--- config.mk ---
export PLATFORM = ihp-sg13g2
export DESIGN_NAME = neural_network
export DESIGN_NICKNAME = d
export VERILOG_FILES = /design/src/rtl/neural_network.sv
export SDC_FILE = /design/constraint.sdc
export NUM_CORES = 1
export LEC_CHECK = 0
export BUFFER_PORTS_ARGS = -buffer_cell sg13g2_buf_2
export CORE_UTILIZATION = 63
export CTS_BUF_LIST = sg13g2_buf_16
export DETAILED_ROUTE_END_ITERATION = 8
export GPL_TIMING_DRIVEN = 0
export HOLD_SLACK_MARGIN = 0.06
export PLACE_DENSITY = 0.92
export SLEW_MARGIN = 20
export SYNTH_ARGS = -nofsm -noshare
export SYNTH_HDL_FRONTEND = slang
export SYNTH_SLANG_ARGS = --single-unit
--- constraint.sdc ---
create_clock -name clk -period 2.9 [get_ports clk]
set_input_delay 0.435 -clock clk [delete_from_list [all_inputs] [get_ports clk]]
set_output_delay 0.435 -clock clk [all_outputs]
set_load 0.1 [all_outputs]
--- src/rtl/neural_network.sv ---
// Fixed-weight 3-4-2 ReLU inference engine.
// Start/ready/valid handshake, one inference in flight at a time.
module neural_network (
  input  logic        clk,
  input  logic        rst,
  input  logic        start,
  input  logic [23:0] input_data,
  output logic [15:0] output_data,
  output logic        valid_out,
  output logic        ready
);

  typedef enum logic [1:0] {
    IDLE,
    HIDDEN,
    OUTPUT,
    DONE
  } state_t;

  state_t state;
  state_t state_next;

  logic signed [7:0]  x0, x1, x2;
  logic        [9:0]  h0, h1, h2, h3;
  logic signed [15:0] s0, s1;
  logic               phase;

  logic signed [9:0]  e0, e1, e2;
  logic signed [9:0]  sum, nsum;
  logic signed [15:0] k0, k1, k2, k3;
  logic signed [15:0] acc0, acc1;

  function automatic logic [9:0] relu(input logic signed [9:0] v);
    return v[9] ? 10'd0 : v;
  endfunction

  function automatic logic [7:0] sat(input logic signed [15:0] v);
    if (v < 16'sd0)
      return 8'd0;
    else if (v > 16'sd255)
      return 8'd255;
    else
      return v[7:0];
  endfunction

  assign e0   = {{2{x0[7]}}, x0};
  assign e1   = {{2{x1[7]}}, x1};
  assign e2   = {{2{x2[7]}}, x2};
  assign sum  = e0 + e1 + e2;
  assign nsum = -sum;

  assign k0 = {6'd0, h0};
  assign k1 = {6'd0, h1};
  assign k2 = {6'd0, h2};
  assign k3 = {6'd0, h3};

  assign acc0 = 16'sd7 + 16'sd11 * k0 + k1
              + 16'sd2 * k2 - k3;
  assign acc1 = 16'sd7 + 16'sd10 * k0 + 16'sd2 * k1
              + 16'sd4 * k2 - k3;

  assign ready = (state == IDLE);

  // OUTPUT spends two cycles: accumulate, then saturate and publish
  always_comb begin
    state_next = state;
    unique case (state)
      IDLE:   if (start) state_next = HIDDEN;
      HIDDEN: state_next = OUTPUT;
      OUTPUT: if (phase) state_next = DONE;
      DONE:   state_next = IDLE;
      default: state_next = IDLE;
    endcase
  end

  always_ff @(posedge clk) begin
    if (rst) begin
      state       <= IDLE;
      x0          <= '0;
      x1          <= '0;
      x2          <= '0;
      h0          <= '0;
      h1          <= '0;
      h2          <= '0;
      h3          <= '0;
      s0          <= '0;
      s1          <= '0;
      phase       <= 1'b0;
      output_data <= '0;
      valid_out   <= 1'b0;
    end else begin
      state     <= state_next;
      valid_out <= 1'b0;
      unique case (state)
        IDLE: begin
          if (start) begin
            x0 <= input_data[23:16];
            x1 <= input_data[15:8];
            x2 <= input_data[7:0];
          end
        end
        HIDDEN: begin
          h0 <= relu(sum);
          h1 <= relu(e0);
          h2 <= relu(e2);
          h3 <= relu(nsum);
        end
        OUTPUT: begin
          if (!phase) begin
            s0    <= acc0;
            s1    <= acc1;
            phase <= 1'b1;
          end else begin
            output_data <= {sat(s0), sat(s1)};
            valid_out   <= 1'b1;
            phase       <= 1'b0;
          end
        end
        DONE: ;
        default: ;
      endcase
    end
  end

endmodule

==> impl_metrics.tcl, run 1 <==
set metrics [dict create \
    rsz0062_at_grt "true" \
    rows 41 \
    port_buffers 43 \
    final_cell_mix "nand2_1 (200), buf_1 (132), xnor2_1 (119)" \
    pwr_density_cell_nw_per_um2 249 \
    power_frac_clock_pct 28.2 \
    yosysSeqAreaShare_pct 32.0 \
    p_comb_share_pct 26.7 \
    slew_viol_final 0 \
    worst_pin_slew_ps 495 \
    cts_tree "done" \
    dpl_cell_area_um2 17400 \
    viasPerCell 6.21 \
    syn_to_final_growth_pct 15.9 \
    first_global_vias 8380 \
    fp.dieArea_um2 37600 \
    die_w_um 194 \
    timing.final.crit_period_ps 2780 \
    layout_commonest_cell "nand2_1" \
    timing.final.hold_violations 0 \
    clk_path_buf_depth 2 \
    dpl.cell_count 1406 \
    hpwl_um 25400 \
    total_power_mw 4.59 \
    design_area_um2 18400 \
    path_clk_slew_ps 30 \
    finalCritPeriodShare_pct 95.8 \
    ant_nets 0 \
    yosysTopAreaCell "dfrbpq_1" \
    fmax_ghz 0.360 \
    syn_avg_cell_area_um2 13.2 \
    globalplace.congestion 0.488 \
    wirelength_um 32500 \
    drc 0 \
    wl_metal4_um 2800 \
    yosys_warnings 1 \
    path_max_fanout 8 \
    clock_latency_ps 220 \
    drv_fanout 1 \
    cp-start-kind "flop" \
    p_sw_share_pct 25.2 \
    drive_gt1_share_pct 7.52 \
    final_util_pct 75.1 \
    finalNonFillerCells 1450 \
    ys_seq_elements 104 \
    cts_max_level 4 \
    p_sw_mw 1.16 \
    grt_pass1_wl_um 51600 \
    drt_pass1_iterations 5 \
    cts_hold_buf 0 \
    setup_tns_ps 0 \
    metal2_length_um 16600 \
    max_slew_margin_pct 80.3 \
    worstPathArrival_ps 2880 \
    num_antenna_cells 0 \
    drtIter0Drc 803 \
    setup-violations-final 0 \
    syn_area_um2 15900 \
    required_ps 3000 \
    cts_root_buffer "buf_16" \
    taps 0 \
    synth_cell_types 38 \
    cts_inserted_buffers 17 \
    grt_start_max_net_pins 17 \
    cts_sinks 104 \
    seqPwrFrac_pct 45.1 \
    clock_skew_ps 5.41 \
    internal_power_mw 3.43 \
    grt_usage_pct 11.6 \
    violations "fanout limit" \
    fp.coreArea_um2 24500 \
    leakage_nw 489 \
    fin_nets 1471 \
    critical_path_class "flop to flop" \
    max-vdd-ir-drop_v 0.0147 \
    hold_class "flop to flop" \
    dr_total_vias 9004 \
    start_util_pct 64.8 \
    synth.top_cell.area_share_pct 32.0 \
    routedWlPerCell_um 22.4 \
    io-pin-count 45 \
    antenna_found_initial 0 \
    run_status "finished with violations" \
    synthFlopType "dfrbpq_1" \
    syn_inst 1207 \
    cp-end-kind "flop" \
    wl_metal3_um 13100 \
    die_height_um 194 \
    grt_overflow 0 \
    synth.area.top_cells "dfrbpq_1 (32%), xnor2_1 (11%), nand2_1 (9.1%)" \
    cap_violations 0 \
]
## critical path, cell delays in order, from the launching register on
cell and delay, ps:
dfrbpq_1 180, buf_2 100, buf_2 140, buf_2 120
buf_2 110, buf_2 110, buf_4 130, o21ai_1 90
mux4_1 220, o21ai_1 90, buf_1 120, nor3_1 50
or4_1 270, o21ai_1 190, nand4_1 150, nand4_1 110
buf_2 110, mux2_1 170, xnor2_1 120, a21oi_1 80
## repair_timing
action                                  in CTS  in global routing
setup buffers                                3                 16
cloned                                       0                  0
endpoints found under the setup margin       6                 24
pin swaps                                    2                 16
resized for setup                            1                 14
## final cells by class
cell class | instances | area, um^2
repair buffers | 115 | 945
inverters | 35 | 192
multi-input cells | 969 | 9670
plain buffers | 98 | 974
clock buffers | 17 | 771
tie cells | 104 | 755
flip-flops and latches | 104 | 5090
clock inverters | 8 | 43.5
fillers | 1140 | 6110
## cell usage after synthesis (2+ instances only)
master and instances:
nand3b_1 10, a21o_1 16, nand3_1 30, xnor2_1 119, or2_1 20, mux2_1 8
buf_2 8, a22oi_1 15, nor2b_1 34, xor2_1 45, nor4_1 8, and3_1 5
or3_1 7, or4_1 6, a21oi_1 115, nor2_2 2, inv_1 35, nor3_1 46
a221oi_1 25, buf_8 7, buf_1 78, nand4_1 7, buf_4 2, o21ai_1 107
nor2_1 93, and2_1 23, nand2_1 200, dfrbpq_1 104, nand2b_1 20, and4_1 2
buf_16 3
## layer usage
metal	part of all wire, %	global-route usage [%]	vias up
Metal1	-	-	4519
Metal2	51	31.1	4046
Metal3	40	16.7	437
Metal4	8.6	0.273	2
Metal5	0.0092	0	-
## through the flow
| stage | hold slack (ps) | worst slack (ps) |
|---|---|---|
| after global routing | 294 | -22.1 |
| after floorplan | 271 | 548 |
| after global placement | 271 | 163 |
| after detailed placement | 276 | -66.2 |
| final | 279 | 122 |
| after CTS | 283 | 5.30 |
## power groups by stage
stage                     Sequential [mW]  Clock (mW)  Combinational [mW]
after global placement               2.08           0                1.09
after CTS                            2.07        1.32                1.17
after global routing                 2.07        1.37                1.34
after detailed placement             2.09           0                1.15
after floorplan                      2.09           0               0.923
final                                2.07        1.30                1.23
## path summary, 6_finish.rpt
kind | start | cells after the start | to | slack, ps
setup / recovery | h0[1] | 19 | s0[9] | 120
hold / removal | output_data[13] | 2 | output_data[13] | 280
setup reg to reg | h0[1] | 19 | s0[9] | 120
hold reg to reg | output_data[13] | 2 | output_data[13] | 280
## state kept, by name, indices dropped and copies added, names as in the netlist
name,count
h2,7
x1,8
x0,8
x2,8
phase,1
h0,9
s0,14
h1,7
s1,14
valid_out,1
output_data,16
h3,9
state,2
## cells by family after synthesis
logic type,after synthesis,share of synthesized area [%]
mux,9,1.15
other cells,1,0.0456
compound gates,278,17.2
flops,104,32.0
buf+inv,133,7.29
xor+xnor,164,15.0
simple gates,518,27.3
No activity file was read; power rests on OpenSTA's default activity.
==> inputs of run 2 (changes only) <==
ABC_AREA = 1   (was default)
CORE_UTILIZATION = 62   (was 63)
PLACE_DENSITY = 0.91   (was 0.92)
==> impl_metrics.tcl, run 2 <==
set metrics [dict create \
    run_status "finished with violations" \
    violations "fanout limit" \
    synth.area.top_cells "dfrbpq_1 (37%), xnor2_1 (12%), nand2_1 (7.8%)" \
    cts_root_buffer "buf_16" \
    drv_fanout 1 \
    final_util_pct 73.2 \
    required_ps 3000 \
    cts_max_level 4 \
    holdWs_ps 296 \
    cts_inserted_buffers 17 \
    fin_nets 1250 \
    worst_pin_slew_ps 563 \
    first_global_vias 6740 \
    ys_seq_elements 104 \
    cap_violations 0 \
    globalplace.congestion 0.495 \
    reg_top3 "output_data x16, s0 x14, s1 x14" \
    taps 0 \
    max_slew_margin_pct 77.6 \
    grt_usage_pct 10.1 \
    metal2_length_um 13300 \
    hold_class "flop to flop" \
    start_util_pct 63.1 \
    crit_top_cell "nand2_2" \
    cpPeakStageDelay_ps 240 \
    dpl.cell_count 1202 \
    port_buffers 43 \
    syn_area_um2 13900 \
    pwr_density_cell_nw_per_um2 385 \
    yosys_warnings 1 \
    drt_pass1_iterations 5 \
    syn_inst 1023 \
    top_register "output_data" \
    synth_common_cells "nand2_1 (150), xnor2_1 (112), a21oi_1 (111)" \
    timing.final.hold_violations 0 \
    rows 39 \
    crit_slowest_cell "dfrbpq_1" \
    leakage_nw 467 \
    finalNonFillerCells 1229 \
    cts_tree "done" \
    cp.depth 25 \
    largest_reg_flops 16 \
    setup_tns_ps 0 \
    die_w_um 185 \
    cp-start-kind "flop" \
    grt_overflow 0 \
    clk_path_buf_depth 2 \
    cpLargestDelayFamily "simple AND/OR/NAND/NOR gates" \
    crit_start "h0[2]" \
    drc 0 \
    grt_start_max_net_pins 17 \
    syn_to_final_growth_pct 16.0 \
    ff2ff_path_depth 25 \
    yosysTopAreaCell "dfrbpq_1" \
    synth.top_cell.area_share_pct 36.7 \
    fmax_ghz 0.372 \
    num_antenna_cells 0 \
    cp-end-kind "flop" \
    critical_path_class "flop to flop" \
    io-pin-count 45 \
    layout_commonest_cell "nand2_1" \
    wl_metal4_um 1730 \
    dpl_cell_area_um2 15300 \
    routedWlPerCell_um 20.0 \
    setup-violations-final 0 \
    viasPerCell 5.54 \
    final_cell_mix "nand2_1 (150), xnor2_1 (112), a21oi_1 (111)" \
    cts_hold_buf 0 \
    clock_latency_ps 220 \
    hpwl_um 20200 \
    rsz0062_at_grt "false" \
    max-vdd-ir-drop_v 0.00823 \
    yosysMostFrequentCell "nand2_1" \
    synth_cell_types 32 \
    ant_nets 0 \
    fp.coreArea_um2 22000 \
    design_area_um2 16100 \
    worstPathArrival_ps 2780 \
    grt_pass1_wl_um 40300 \
    fillers 1034 \
    timing.final.crit_period_ps 2690 \
    path_clk_slew_ps 30 \
    synthFlopType "dfrbpq_1" \
    syn_avg_cell_area_um2 13.6 \
    finalCritPeriodShare_pct 92.7 \
    path_max_fanout 8 \
    drtIter0Drc 431 \
    r2r-start "h0[2]" \
    fp.dieArea_um2 34100 \
    die_height_um 185 \
    crit_buf_inv 3 \
    antenna_found_initial 0 \
    slew_viol_final 0 \
    yosysSeqAreaShare_pct 36.7 \
    hold_path_startpoint "output_data[10]" \
    dr_total_vias 6814 \
    cts_sinks 104 \
    drive_gt1_share_pct 9.52 \
    clock_skew_ps 7.20 \
    wl_metal3_um 9600 \
    wirelength_um 24600 \
    worstHoldPathCells 2 \
]
[run 2: changes by cell type in the layout (fill, tap and decap cells not counted), moves of 11 or more]
cell / previous run / this run
inv_1: 42 / 110
buf_1: 132 / 66
nand2_1: 200 / 150
nor2_1: 93 / 63
a221oi_1: 25 / 0
nand2_2: 1 / 24
nor3_1: 44 / 23
or2_1: 20 / 1
buf_2: 68 / 51
nor2b_1: 34 / 17
xor2_1: 45 / 60
a22oi_1: 15 / 2
o21ai_1: 107 / 96
[run 2: worst paths after layout]
kind,end,slack [ps]
setup / recovery,s1[12],210
hold reg to reg,output_data[10],300
hold / removal,output_data[10],300
setup reg to reg,s1[12],210
[run 2: worst reg2reg max path: cells and delay by family (launching register included)]
kind,cells,stage delay [ps]
buf+inv,3,340
flops,1,240
compound gates,4,390
xor+xnor,5,750
simple gates,13,850
[run 2: power by group]
group / internal [mW] / switching [mW]
clock: 0.854 / 0.421
combinational: 1.13 / 1.54
sequential: 2.17 / 0.0768
[run 2: final cells by class]
class | count | area [um^2] | area share (%)
Sequential cell | 104 | 5090 | 31.6
Clock buffer | 17 | 771 | 4.79
Multi-Input combinational cell | 762 | 7620 | 47.3
Inverter | 105 | 577 | 3.58
Buffer | 51 | 581 | 3.61
Clock inverter | 8 | 43.5 | 0.270
Timing Repair Buffer | 78 | 660 | 4.10
Tie cell | 104 | 755 | 4.69
[run 2: what timing repair did]
| item | CTS | global route |
|---|---|---|
| endpoints found under the hold margin | 0 | 0 |
| setup buffers | 0 | 2 |
| gates resized for setup | 0 | 7 |
| setup endpoints to repair | 0 | 6 |
[run 2: per-layer routing]
metal | up-vias | GRT usage (%) | part of all wire, %
Metal5 | - | 0 | 0.012
Metal3 | 250 | 14.1 | 39
Metal2 | 2909 | 26.9 | 54
Metal4 | 4 | 0.685 | 7.0
Metal1 | 3651 | - | -
[run 2: cell families (layout without fill, tap and decap cells)]
| logic type | after synthesis | after routing | share of synthesized area, % |
|---|---|---|---|
| compound gates | 224 | 224 | 15.1 |
| xor+xnor | 172 | 172 | 18.0 |
| buf+inv | 156 | 259 | 8.34 |
| flops | 104 | 104 | 36.7 |
| other cells | 1 | 104 | 0.0523 |
| simple gates | 366 | 366 | 21.8 |
[run 2: per-stage QoR]
stage,power (mW),worst slack [ps]
final,6.19,212
after global routing,6.56,10.2
after CTS,6.18,78.9
after detailed placement,4.88,89.1
after global placement,4.75,447
after floorplan,4.44,582
==> inputs of run 3 (changes only) <==
CORE_UTILIZATION = 67   (was 62)
PLACE_DENSITY = 0.95   (was 0.91)
TNS_END_PERCENT = 50   (was default)
clock period = 3.4 ns   (was 2.9 ns; I/O delays follow)
==> impl_metrics.tcl, run 3 (synthesized netlist as in run 2, its figures left out) <==
set metrics [dict create \
    die_w_um 179 \
    violations "fanout limit" \
    cp-end-kind "flop" \
    reg_top3 "output_data x16, s0 x14, s1 x14" \
    drtIter0Drc 549 \
    setup-violations-final 0 \
    slew_viol_final 0 \
    wirelength_um 27100 \
    ff2ff_setup_slack_ps 510 \
    hpwl_um 21300 \
    timing.final.crit_period_ps 2890 \
    globalplace.congestion 0.498 \
    viasPerCell 5.78 \
    clock_skew_ps 11.9 \
    worstPathArrival_ps 2980 \
    path_max_fanout 8 \
    run_status "finished with violations" \
    clock_latency_ps 220 \
    grt_start_max_net_pins 17 \
    grt_usage_pct 11.9 \
    layout_commonest_cell "nand2_1" \
    port_buffers 43 \
    drive_gt1_share_pct 9.05 \
    pwr_density_cell_nw_per_um2 334 \
    crit_start "h0[4]" \
    drv_fanout 1 \
    routedWlPerCell_um 22.1 \
    post_cts_resized 0 \
    finalCritPeriodShare_pct 85.0 \
    dpl.cell_count 1202 \
    ff2ff_path_depth 25 \
    fin_ws_ps 510 \
    cts_hold_buf 0 \
    antenna_found_initial 0 \
    timing.final.hold_violations 0 \
    cts_inserted_buffers 17 \
    grt_overflow 0 \
    fin_nets 1248 \
    path_clk_slew_ps 30 \
    crit_end "s1[12]" \
    max-vdd-ir-drop_v 0.00528 \
    first_global_vias 6716 \
    wl_metal3_um 9960 \
    fp.coreArea_um2 20100 \
    ant_nets 0 \
    required_ps 3490 \
    fmax_ghz 0.346 \
    grt_pass1_wl_um 43600 \
    crit_slowest_cell "buf_1" \
    critical_path_class "flop to flop" \
    start_util_pct 69.2 \
    cts_root_buffer "buf_16" \
    syn_to_final_growth_pct 15.8 \
    drt_pass1_iterations 5 \
    max_slew_margin_pct 76.9 \
    hold_class "flop to flop" \
    rsz0062_at_grt "false" \
    io-pin-count 45 \
    cts_max_level 4 \
    final_util_pct 80.1 \
    r2r-start "h0[4]" \
    cts_sinks 104 \
    cp-start-kind "flop" \
    reg2reg_to "s1[12]" \
    metal2_length_um 14700 \
    postCtsSetupBuffers 0 \
    final_cell_mix "nand2_1 (150), xnor2_1 (112), a21oi_1 (111)" \
    fp.dieArea_um2 32000 \
    setup_tns_ps 0 \
    dp_slack_ps 595 \
    rows 37 \
    cts_tree "done" \
    cap_violations 0 \
    drc 0 \
    largest_reg_flops 16 \
    worst_pin_slew_ps 578 \
    leakage_nw 357 \
    crit_top_cell "nand2_2" \
    cpPeakStageDelay_ps 220 \
    wl_metal4_um 2440 \
    num_antenna_cells 0 \
    top_register "output_data" \
    die_height_um 179 \
    finalNonFillerCells 1227 \
    dr_total_vias 7090 \
    clk_path_buf_depth 2 \
    taps 0 \
]
==> run 3: cell count changes in the layout (fill, tap and decap cells not counted), sizes merged <==
cell	before	now
buf	146	144
==> run 3: how the worst min path moves through the flow <==
stage,from,endpoint,cells after the start
floorplan,h3[0],s1[0],1
global placement,output_data[1],output_data[1],2
detailed placement,output_data[10],output_data[10],2
CTS,output_data[7],output_data[7],2
global route,output_data[3],output_data[3],2
finish,output_data[7],output_data[7],2
==> run 3: final cells by class <==
cell class                      instances  area (um^2)
Sequential cell                       104         5090
Inverter                              105          577
Clock inverter                          8         43.5
Fill cell                             837         4000
Buffer                                 51          581
Timing Repair Buffer                   76          630
Tie cell                              104          755
Multi-Input combinational cell        762         7620
Clock buffer                           17          771
==> run 3: worst max-delay path, delay by kind of cell, from the launching register on <==
family,cells,cell delay [ps]
AND/OR/NAND/NOR,13,920
XOR/XNOR,5,840
buffers and inverters,3,420
AO/OA/AOI/OAI,4,390
flip-flops,1,210
==> run 3: report_power, final <==
group          switching [mW]  internal (mW)  total [mW]
clock network           0.378          0.729        1.11
logic                    1.38          0.958        2.34
registers              0.0669           1.85        1.92
total                    1.83           3.54        5.37
==> run 3: per-stage QoR <==
stage                     hold slack (ps)  total power [mW]  area, um^2
final                                 295              5.37       16100
after global routing                  310              5.67       16100
after CTS                             299              5.34       16100
after detailed placement              291              4.20       15300
after global placement                287              4.05       15000
after floorplan                       261              3.79       14600
==> run 3: layer usage <==
metal   track usage, %  vias to the layer above  part of all wire (%)
Metal5               0                        -                     0
Metal4            1.04                        0                   9.0
Metal3            15.4                      338                    37
Metal2            33.4                     3101                    54
Metal1               -                     3651                     -
